`src/rtl/arm_mem_pkg.sv`:
```
// Shared definitions for the core-side write buffer: memory FSM encoding,
// default buffer depth and the word-address width used throughout.
package arm_mem_pkg;

  localparam int DEF_DEPTH = 4;
  localparam int WADDR_W   = 30;

  typedef enum logic [1:0] {
    ST_IDLE    = 2'd0,
    ST_WR_BUSY = 2'd1,
    ST_RD_BUSY = 2'd2,
    ST_RD_DONE = 2'd3
  } mem_state_e;

  function automatic logic [WADDR_W-1:0] word_addr(input logic [31:0] adr);
    return adr[31:2];
  endfunction

endpackage

```
`src/rtl/wbuf_fifo.sv`:
```
// Store buffer storage: circular FIFO of {word address, data} with an
// associative lookup that returns the youngest entry matching a load address.
module wbuf_fifo import arm_mem_pkg::*; #(
  parameter int DEPTH = DEF_DEPTH
) (
  input  logic               clk,
  input  logic               rst_n,
  input  logic               i_push,
  input  logic [WADDR_W-1:0] i_push_addr,
  input  logic [31:0]        i_push_data,
  input  logic               i_pop,
  input  logic [WADDR_W-1:0] i_match_addr,
  output logic               o_full,
  output logic               o_empty,
  output logic [WADDR_W-1:0] o_head_addr,
  output logic [31:0]        o_head_data,
  output logic               o_hit,
  output logic [31:0]        o_hit_data
);

  localparam int PTR_W = $clog2(DEPTH);
  localparam int CNT_W = PTR_W + 1;

  logic [WADDR_W-1:0] r_addr [DEPTH];
  logic [31:0]        r_data [DEPTH];
  logic [PTR_W-1:0]   r_wr_ptr;
  logic [PTR_W-1:0]   r_rd_ptr;
  logic [CNT_W-1:0]   r_count;
  logic               w_do_push;
  logic               w_do_pop;
  logic [PTR_W-1:0]   w_idx;
  logic               w_match;

  assign o_full      = (r_count == CNT_W'(DEPTH));
  assign o_empty     = (r_count == '0);
  assign w_do_push   = i_push & ~o_full;
  assign w_do_pop    = i_pop & ~o_empty;
  assign o_head_addr = r_addr[r_rd_ptr];
  assign o_head_data = r_data[r_rd_ptr];

  // Entry storage needs no reset: only entries below r_count are ever observed.
  always_ff @(posedge clk) begin
    if (w_do_push) begin
      r_addr[r_wr_ptr] <= i_push_addr;
      r_data[r_wr_ptr] <= i_push_data;
    end
  end

  // Pointers wrap naturally because DEPTH is a power of two.
  always_ff @(posedge clk or negedge rst_n) begin
    if (!rst_n) begin
      r_wr_ptr <= '0;
      r_rd_ptr <= '0;
      r_count  <= '0;
    end else begin
      if (w_do_push) r_wr_ptr <= r_wr_ptr + PTR_W'(1);
      if (w_do_pop)  r_rd_ptr <= r_rd_ptr + PTR_W'(1);
      case ({w_do_push, w_do_pop})
        2'b10:   r_count <= r_count + CNT_W'(1);
        2'b01:   r_count <= r_count - CNT_W'(1);
        default: r_count <= r_count;
      endcase
    end
  end

  // Scan oldest to youngest so a later match overrides an earlier one.
  always_comb begin
    o_hit      = 1'b0;
    o_hit_data = '0;
    w_idx      = '0;
    w_match    = 1'b0;
    for (int i = 0; i < DEPTH; i++) begin
      w_idx      = r_rd_ptr + PTR_W'(i);
      w_match    = (CNT_W'(i) < r_count) && (r_addr[w_idx] == i_match_addr);
      o_hit      = o_hit | w_match;
      o_hit_data = w_match ? r_data[w_idx] : o_hit_data;
    end
  end

endmodule

```
`src/rtl/mem_write_buffer.sv`:
```
// Write buffer between a single-issue core and a handshaked word memory:
// stores retire into the buffer, loads forward from it or stall for a read.
module mem_write_buffer import arm_mem_pkg::*; #(
  parameter int DEPTH = DEF_DEPTH
) (
  input  logic        clk,
  input  logic        reset,
  input  logic [31:0] DataAdr,
  input  logic [31:0] WriteData,
  input  logic        Write_Enable,
  input  logic        Read_Enable,
  output logic [31:0] ReadData,
  output logic        Stall,
  output logic        mem_req,
  output logic        mem_we,
  output logic [31:0] mem_addr,
  output logic [31:0] mem_wdata,
  input  logic        mem_ready,
  input  logic [31:0] mem_rdata
);

  logic [1:0]         r_rst_sync;
  logic               w_rst_n;
  mem_state_e         r_state;
  logic               r_mem_req;
  logic               r_mem_we;
  logic [31:0]        r_mem_addr;
  logic [31:0]        r_mem_wdata;
  logic [31:0]        r_rd_data;
  logic               w_store;
  logic               w_load;
  logic               w_full;
  logic               w_empty;
  logic               w_push;
  logic               w_pop;
  logic               w_hit;
  logic [31:0]        w_hit_data;
  logic               w_rd_miss;
  logic [WADDR_W-1:0] w_head_addr;
  logic [31:0]        w_head_data;
  logic [WADDR_W-1:0] w_word;
  logic               w_unused;

  // Reset asserts immediately and releases on a clock edge.
  always_ff @(posedge clk or negedge reset) begin
    if (!reset) r_rst_sync <= 2'b00;
    else        r_rst_sync <= {r_rst_sync[0], 1'b1};
  end

  assign w_rst_n   = r_rst_sync[1];
  assign w_word    = word_addr(DataAdr);
  assign w_unused  = ^DataAdr[1:0];
  assign w_store   = Write_Enable;
  assign w_load    = Read_Enable & ~Write_Enable;
  assign w_push    = w_store & ~w_full;
  assign w_pop     = (r_state == ST_WR_BUSY) & mem_ready;
  assign w_rd_miss = w_load & ~w_hit & (r_state != ST_RD_DONE);

  wbuf_fifo #(.DEPTH(DEPTH)) u_fifo (
    .clk          (clk),
    .rst_n        (w_rst_n),
    .i_push       (w_push),
    .i_push_addr  (w_word),
    .i_push_data  (WriteData),
    .i_pop        (w_pop),
    .i_match_addr (w_word),
    .o_full       (w_full),
    .o_empty      (w_empty),
    .o_head_addr  (w_head_addr),
    .o_head_data  (w_head_data),
    .o_hit        (w_hit),
    .o_hit_data   (w_hit_data)
  );

  // Core-facing response: forward from buffer, return captured read, or stall.
  always_comb begin
    Stall    = 1'b0;
    ReadData = '0;
    if (w_rst_n && w_store) begin
      Stall = w_full;
    end else if (w_rst_n && w_load) begin
      if (r_state == ST_RD_DONE) begin
        ReadData = r_rd_data;
      end else if (w_hit) begin
        ReadData = w_hit_data;
      end else begin
        Stall = 1'b1;
      end
    end else begin
      Stall = 1'b0;
    end
  end

  // Memory FSM; an empty buffer takes an arriving store straight to the bus.
  always_ff @(posedge clk or negedge w_rst_n) begin
    if (!w_rst_n) begin
      r_state     <= ST_IDLE;
      r_mem_req   <= 1'b0;
      r_mem_we    <= 1'b0;
      r_mem_addr  <= '0;
      r_mem_wdata <= '0;
      r_rd_data   <= '0;
    end else begin
      case (r_state)
        ST_IDLE: begin
          if (w_rd_miss) begin
            r_state    <= ST_RD_BUSY;
            r_mem_req  <= 1'b1;
            r_mem_we   <= 1'b0;
            r_mem_addr <= {w_word, 2'b00};
          end else if (!w_empty) begin
            r_state     <= ST_WR_BUSY;
            r_mem_req   <= 1'b1;
            r_mem_we    <= 1'b1;
            r_mem_addr  <= {w_head_addr, 2'b00};
            r_mem_wdata <= w_head_data;
          end else if (w_push) begin
            r_state     <= ST_WR_BUSY;
            r_mem_req   <= 1'b1;
            r_mem_we    <= 1'b1;
            r_mem_addr  <= {w_word, 2'b00};
            r_mem_wdata <= WriteData;
          end else begin
            r_state <= ST_IDLE;
          end
        end
        ST_WR_BUSY: begin
          if (mem_ready) begin
            r_state   <= ST_IDLE;
            r_mem_req <= 1'b0;
            r_mem_we  <= 1'b0;
          end
        end
        ST_RD_BUSY: begin
          if (mem_ready) begin
            r_state   <= ST_RD_DONE;
            r_mem_req <= 1'b0;
            r_rd_data <= mem_rdata;
          end
        end
        ST_RD_DONE: begin
          r_state <= ST_IDLE;
        end
        default: begin
          r_state   <= ST_IDLE;
          r_mem_req <= 1'b0;
          r_mem_we  <= 1'b0;
        end
      endcase
    end
  end

  assign mem_req   = r_mem_req;
  assign mem_we    = r_mem_we;
  assign mem_addr  = r_mem_addr;
  assign mem_wdata = r_mem_wdata;

endmodule

```
`config.mk`:
```
export PLATFORM = ihp-sg13g2
export DESIGN_NAME = mem_write_buffer
export DESIGN_NICKNAME = d
export VERILOG_FILES = /design/src/rtl/arm_mem_pkg.sv /design/src/rtl/wbuf_fifo.sv /design/src/rtl/mem_write_buffer.sv
export SDC_FILE = /design/constraint.sdc
export NUM_CORES = 1
export LEC_CHECK = 0
export BUFFER_PORTS_ARGS = -buffer_cell sg13g2_buf_2
export CAP_MARGIN = 20
export CELL_PAD_IN_SITES_DETAIL_PLACEMENT = 1
export CELL_PAD_IN_SITES_GLOBAL_PLACEMENT = 1
export CORE_ASPECT_RATIO = 0.9
export CORE_MARGIN = 30
export CORE_UTILIZATION = 35
export CTS_CLUSTER_DIAMETER = 40
export DETAILED_ROUTE_END_ITERATION = 12
export PLACE_DENSITY = 0.58
export SYNTH_ARGS = -nofsm -noshare
export SYNTH_HDL_FRONTEND = slang
export SYNTH_SLANG_ARGS = --single-unit
export TNS_END_PERCENT = 100
```
`constraint.sdc`:
```
create_clock -name clk -period 3.85 [get_ports clk]
set_input_delay 0.77 -clock clk [delete_from_list [all_inputs] [get_ports clk]]
set_output_delay 0.77 -clock clk [all_outputs]
set_load 0.02 [all_outputs]
```
==> results of run 1 <==
## worst paths after layout
path	startpoint	to	slack, ps
setup / recovery	u_fifo.r_rd_ptr[0]	ReadData[21]	180
hold / removal	r_rst_sync[0]	r_rst_sync[1]	190
setup reg to reg	u_fifo.r_rd_ptr[0]	mem_wdata[31]	710
hold reg to reg	r_rst_sync[0]	r_rst_sync[1]	190
max in group asynchronous	r_rst_sync[1]	mem_wdata[26]	1810
min in group asynchronous	reset	r_rst_sync[1]	590
## cells by family after synthesis
family | after synthesis
other | 2
AO/OA/AOI/OAI | 300
buffers and inverters | 352
flip-flops | 355
multiplexers | 659
XOR/XNOR | 95
AND/OR/NAND/NOR | 479
## through the flow
step                utilization  worst slack (ps)  setup TNS (ps)  total power, mW  instance area [µm²]
CTS                       0.431              1.73               0             25.5                53500
floorplan                     -               378               0             15.9                45700
global route              0.434             -28.3           -64.9             26.8                53900
finish                    0.434               176               0             25.6                53900
detailed placement        0.377              33.7               0             18.3                46700
global placement          0.377              82.0               0             18.1                46700
## routing by layer
metal | part of all wire | wire length [µm] | GRT usage | up-vias
Metal5 | 0.0014 | 165 | 0 | -
Metal4 | 0.014 | 1630 | 0.000491 | 12
Metal3 | 0.46 | 53500 | 0.146 | 229
Metal2 | 0.52 | 60500 | 0.207 | 9057
Metal1 | - | - | - | 9525
## report_power, final
group | switching [mW] | total [mW] | internal (mW)
sequential | 1.08 | 8.64 | 7.56
combinational | 4.63 | 9.86 | 5.23
clock | 1.85 | 7.06 | 5.21
total | 7.56 | 25.6 | 18.0
## synthesized netlist by cell type (2+ instances only)
master    instances  area share
mux2_1          548        0.23
dfrbpq_1        355        0.40
buf_1           180       0.030
o21ai_1         151       0.031
nand2_1         121       0.020
mux4_1          110       0.096
xnor2_1          83       0.027
nor2_1           79       0.013
a221oi_1         70       0.023
inv_1            68      0.0084
nand3_1          63       0.013
a21oi_1          59       0.012
and2_1           49       0.010
buf_2            48      0.0099
or2_1            41      0.0085
buf_8            23       0.012
nand3b_1         23      0.0067
nand4_1          23      0.0057
buf_4            19      0.0063
nor3_1           19      0.0039
a22oi_1          17      0.0042
nand2b_1         16      0.0033
buf_16           13       0.013
xor2_1           12      0.0040
nor4_1           11      0.0027
nor2b_1          10      0.0021
and4_1            5      0.0017
nor4_2            5      0.0025
or3_1             5      0.0014
or4_1             3     0.00099
a21o_1            2     0.00058
and3_1            2     0.00058
## state kept, by name, summed over array words and instances, names as in the netlist, 3 cells and up
register        flops
mem_wdata          32
u_fifo.r_data     128
mem_addr           30
r_rd_data          32
u_fifo.r_count      3
u_fifo.r_addr     120
## cells in the final DEF (no fill, tap or decap), types with 7 or more instances in the layout
cell type | synthesis | final
xor2_1 | 12 | 12
inv_1 | 68 | 92
a21oi_1 | 59 | 59
nand3_1 | 63 | 63
and2_1 | 49 | 49
buf_2 | 48 | 233
buf_4 | 19 | 18
mux2_2 | 1 | 8
inv_2 | 1 | 26
nand4_1 | 23 | 23
buf_16 | 13 | 133
nand2_1 | 121 | 121
a22oi_1 | 17 | 17
nor4_2 | 5 | 11
nor2b_1 | 10 | 10
o21ai_1 | 151 | 151
dfrbpq_1 | 355 | 353
inv_4 | 0 | 7
xnor2_1 | 83 | 83
or2_1 | 41 | 41
nor3_1 | 19 | 15
mux2_1 | 548 | 541
nor2_1 | 79 | 79
a221oi_1 | 70 | 70
tiehi | 1 | 249
nand3b_1 | 23 | 23
nand2b_1 | 16 | 16
buf_8 | 23 | 27
mux4_1 | 110 | 110
buf_1 | 180 | 243
## cell type report
type / instances / area (µm²) / share of cell area
multi-input cells: 1533 / 23100 / 0.428
flip-flops and latches: 355 / 17400 / 0.323
clock buffers: 144 / 6230 / 0.116
repair buffers: 510 / 4580 / 0.0851
tie cells: 251 / 1820 / 0.0338
clock inverters: 56 / 388 / 0.00721
inverters: 69 / 377 / 0.00701
## critical path, delay by kind of cell, from the launching register on
family / cells / cell delay, ps
AO/OA/AOI/OAI: 4 / 460
AND/OR/NAND/NOR: 3 / 700
flip-flops: 1 / 220
multiplexers: 1 / 230
buffers and inverters: 7 / 930
## what timing repair did
item,CTS,global route
resized for setup,17,48
pin swaps,12,21
setup buffers,8,11
setup endpoints to repair,33,32
hold endpoints to repair,0,0
==> results.sh, run 1 <==
export IMPL_status="finished with violations"
export IMPL_violations="max-fanout violations"
export IMPL_clock_sinks=355
export IMPL_grt_use_total=0.0869
export IMPL_grt_pass1_vias=20800
export IMPL_pin_count=200
export IMPL_yosys_area_share_xor_xnor=0.0314
export IMPL_synthMuxAreaShare=0.323
export IMPL_finalCritPeriodShare=0.954
export IMPL_tritoncts="done"
export IMPL_min_path_type="flip-flop to flip-flop"
export IMPL_cp_max_fo=8
export IMPL_max_freq_mhz=272
export IMPL_initial_core_util=0.354
export IMPL_ctsHoldBuffers=0
export IMPL_taps=0
export IMPL_cts_buffers=114
export IMPL_rsz0062_at_grt="yes"
export IMPL_rows=88
export IMPL_powerDensity_nw_per_um2=475
export IMPL_drv_fanout=1
export IMPL_synth_compound_area_frac=0.0717
export IMPL_finalHoldViolations=0
export IMPL_vias=18800
export IMPL_synth_cell_types=41
export IMPL_fin_cells=2918
export IMPL_die_area_um2=172000
export IMPL_syn_area_um2=43900
export IMPL_drt_iter0_markers=818
export IMPL_synth_simple_area_share=0.0974
export IMPL_globalRouteOverflowTotal=0
export IMPL_ys_warnings_count=1
export IMPL_grt_max_degree=17
export IMPL_area_delta_synth_final_pct=22.7
export IMPL_clk_pin_slew_ps=20
export IMPL_placedCellCount=2699
export IMPL_fill_cells=7966
export IMPL_port_buffers=195
export IMPL_hpwl_um=92300
export IMPL_die_h_um=396
export IMPL_setup_viol=0
export IMPL_skew_ps=7.84
export IMPL_syn_inst=2242
export IMPL_synth_seq_area_share=0.396
export IMPL_worstPathCellList="buf_8 -> buf_4 -> buf_4 -> mux2_2 -> a22oi_1 -> a21oi_1 -> nor4_2 -> nand4_1 -> buf_2 -> nor3_2 -> buf_8 -> buf_2 -> a221oi_1 -> o21ai_1 -> buf_2"
export IMPL_crit_slowest_cell="nand4_1"
export IMPL_synth_area_per_cell_um2=19.6
export IMPL_end_kind="output port"
export IMPL_core_um2=124000
export IMPL_drcViolationCount=0
export IMPL_first_pass_iters=5
export IMPL_crit_path_max_incr_delay_ps=330
export IMPL_cts_max_level=4
export IMPL_wl_per_cell_um=39.7
export IMPL_synth_comb_area_leader="multiplexers"
export IMPL_cap_violations=0
export IMPL_wl_um=116000
export IMPL_maxSlewViolCount=0
export IMPL_reg2reg_depth=15
export IMPL_synth_main_ff_cell="dfrbpq_1"
export IMPL_routabilityCongestion=0.512
export IMPL_drt_antenna_violating_nets=0
export IMPL_ir_worst_vdd_v=0.00758
export IMPL_cp_required_ps=3080
export IMPL_fp_dieW_um=433
export IMPL_crit_top_cell="buf_2"
export IMPL_n_antenna_cell=0
export IMPL_ys_ff_latch=355
export IMPL_p_leak_nw=4600
export IMPL_tightest_slew_ps=714
export IMPL_drive_gt1_frac=0.162
export IMPL_critPathKind="flip-flop to output port"
export IMPL_ctsLongestPathBuffers=3
export IMPL_cp_start_kind="flip-flop"
export IMPL_grt_antenna_before_repair=0
export IMPL_hold_depth=0
export IMPL_period_minus_slack_ps=3670
export IMPL_grt_pass1_wl_um=169000
export IMPL_final_nets=2935
export IMPL_slew_headroom=0.715
export IMPL_root_buffer="buf_16"
export IMPL_avgViaCountPerCell=6.45
export IMPL_cp_arrival_ps=2900
export IMPL_fin_hold_ws_ps=194
export IMPL_insertion_delay_ps=350
Power figures use the tool's default switching activity.
==> run 2, diff against run 1 <==
- GPL_TIMING_DRIVEN: default -> 0
- RECOVER_POWER: default -> 100
==> run 2 against run 1 <==
Net effect:
- the flow finishes with violations (max-fanout violations, negative setup slack)
- largest cell class unchanged
- flip-flop and latch count stayed put
- via count rose by 10%
- die area did not move
- first-iteration DRC count rose by 51%
- cell count up 6.2%
- largest power group unchanged
- total power increased by 8.1%
- utilization grew 2.7 points
==> results.sh, run 2 (same netlist as run 1, synthesis figures left out) <==
export IMPL_violations="max-fanout violations, negative setup slack"
export IMPL_rsz0062_at_grt="yes"
export IMPL_layout_common_cells="mux2_1, buf_1, dfrbpq_1, tiehi, buf_16"
export IMPL_fin_cells=3098
export IMPL_vias=20700
export IMPL_ctsHoldBuffers=0
export IMPL_drt_iter0_markers=1232
export IMPL_end_kind="output port"
export IMPL_clk_pin_slew_ps=20
export IMPL_initial_core_util=0.354
export IMPL_p_leak_nw=4420
export IMPL_core_um2=124000
export IMPL_die_h_um=396
export IMPL_cp_required_ps=3080
export IMPL_dpl_cell_area_um2=48400
export IMPL_status="finished with violations"
export IMPL_skew_ps=33.8
export IMPL_grt_use_total=0.111
export IMPL_insertion_delay_ps=370
export IMPL_largest_reg_flops=128
export IMPL_period_minus_slack_ps=3860
export IMPL_ctsLongestPathBuffers=3
export IMPL_fin_ws_ps=-7.94
export IMPL_drv_fanout=1
export IMPL_taps=0
export IMPL_drcViolationCount=0
export IMPL_die_area_um2=172000
export IMPL_finalHoldViolations=0
export IMPL_maxSlewViolCount=0
export IMPL_drt_antenna_violating_nets=0
export IMPL_area_delta_synth_final_pct=30.3
export IMPL_root_buffer="buf_16"
export IMPL_avgViaCountPerCell=6.69
export IMPL_top_register="u_fifo.r_data"
export IMPL_grt_max_degree=17
export IMPL_top_regs="u_fifo.r_data x128, u_fifo.r_addr x120"
export IMPL_grt_pass1_vias=21900
export IMPL_placedCellCount=2825
export IMPL_globalRouteOverflowTotal=0
export IMPL_tightest_slew_ps=523
export IMPL_wl_per_cell_um=48.2
export IMPL_hpwl_um=122000
export IMPL_drive_gt1_frac=0.152
export IMPL_final_area_um2=57200
export IMPL_grt_pass1_wl_um=205000
export IMPL_fp_dieW_um=433
export IMPL_grt_antenna_before_repair=0
export IMPL_port_buffers=135
export IMPL_slew_headroom=0.791
export IMPL_first_pass_iters=5
export IMPL_routabilityCongestion=0.536
export IMPL_wl_um=149000
export IMPL_clock_sinks=355
export IMPL_final_nets=3112
export IMPL_max_freq_mhz=259
export IMPL_reg2reg_depth=24
export IMPL_cts_buffers=116
export IMPL_cap_violations=0
export IMPL_critPathKind="primary input to output port"
export IMPL_cts_max_level=4
export IMPL_setup_viol=4
export IMPL_n_antenna_cell=0
export IMPL_cp_arrival_ps=3090
export IMPL_pin_count=200
export IMPL_tritoncts="done"
export IMPL_ir_worst_vdd_v=0.0112
export IMPL_fill_cells=8000
export IMPL_min_path_type="flip-flop to flip-flop"
export IMPL_pre_cts_ws_ps=-1870
export IMPL_hold_depth=0
export IMPL_finalCritPeriodShare=1.00
export IMPL_cp_max_fo=8
export IMPL_cp_start_kind="primary input"
export IMPL_powerDensity_nw_per_um2=483
export IMPL_rows=88
export IMPL_final_common_cell="mux2_1"
export IMPL_fin_hold_ws_ps=195
==> run 2: changes by cell type in the layout (fill, tap and decap cells not counted), sizes merged <==
cell / previous run / this run
inv: 125 / 118
buf: 654 / 841
==> run 2: stage by stage <==
stage               power [mW]  setup TNS (ps)  utilization
floorplan                 15.9               0            -
global placement          19.0          -28990        0.378
detailed placement        19.6          -90080        0.390
CTS                       27.4           -71.6        0.456
global route              28.7           -4050        0.461
finish                    27.6           -16.3        0.461
==> run 2: area by class of cell <==
| cell class | instances | area [µm²] | area share |
|---|---|---|---|
| clock buffers | 156 | 6490 | 0.113 |
| inverters | 69 | 377 | 0.00660 |
| clock inverters | 49 | 319 | 0.00558 |
| flip-flops and latches | 355 | 17400 | 0.304 |
| tie cells | 251 | 1820 | 0.0318 |
| repair buffers | 402 | 4410 | 0.0771 |
| plain buffers | 283 | 3340 | 0.0585 |
| multi-input cells | 1533 | 23000 | 0.403 |
==> run 2: routing by layer <==
| metal | vias to the layer above | share of wire | global-route usage | wire, µm |
|---|---|---|---|---|
| Metal4 | 32 | 0.037 | 0.00513 | 5520 |
| Metal1 | 9872 | - | - | - |
| Metal2 | 10200 | 0.50 | 0.261 | 74800 |
| Metal5 | - | 0.0041 | 0.00110 | 619 |
| Metal3 | 614 | 0.46 | 0.185 | 68500 |
==> run 2: worst paths after layout <==
check,startpoint,endpoint,slack [ps]
setup / recovery,DataAdr[8],ReadData[14],-8
hold / removal,r_rst_sync[0],r_rst_sync[1],190
setup reg to reg,u_fifo.r_rd_ptr[0],mem_wdata[8],490
hold reg to reg,r_rst_sync[0],r_rst_sync[1],190
max in group asynchronous,r_rst_sync[1],r_rd_data[26],2470
min in group asynchronous,reset,r_rst_sync[1],590
==> run 2: critical path, cell delays in order <==
cell,delay (ps)
buf_1,150
inv_1,220
buf_2,220
a221oi_1,220
o21ai_1,130
or3_1,160
nor4_2,160
nand4_1,230
buf_4,180
buf_8,90
buf_8,90
mux2_1,130
o21ai_1,170
buf_2,160
==> run 2: report_power, final <==
| group | internal (mW) | total (mW) | switching (mW) |
|---|---|---|---|
| clock network | 5.40 | 7.29 | 1.89 |
| logic | 5.99 | 11.8 | 5.82 |
| registers | 7.56 | 8.52 | 0.963 |
| total | 18.9 | 27.6 | 8.67 |
==> run 2: repair_timing <==
item / in CTS / in global routing
setup buffers: 40 / 28
pin swaps: 37 / 52
setup endpoints to repair: 101 / 33
gates resized for setup: 178 / 48
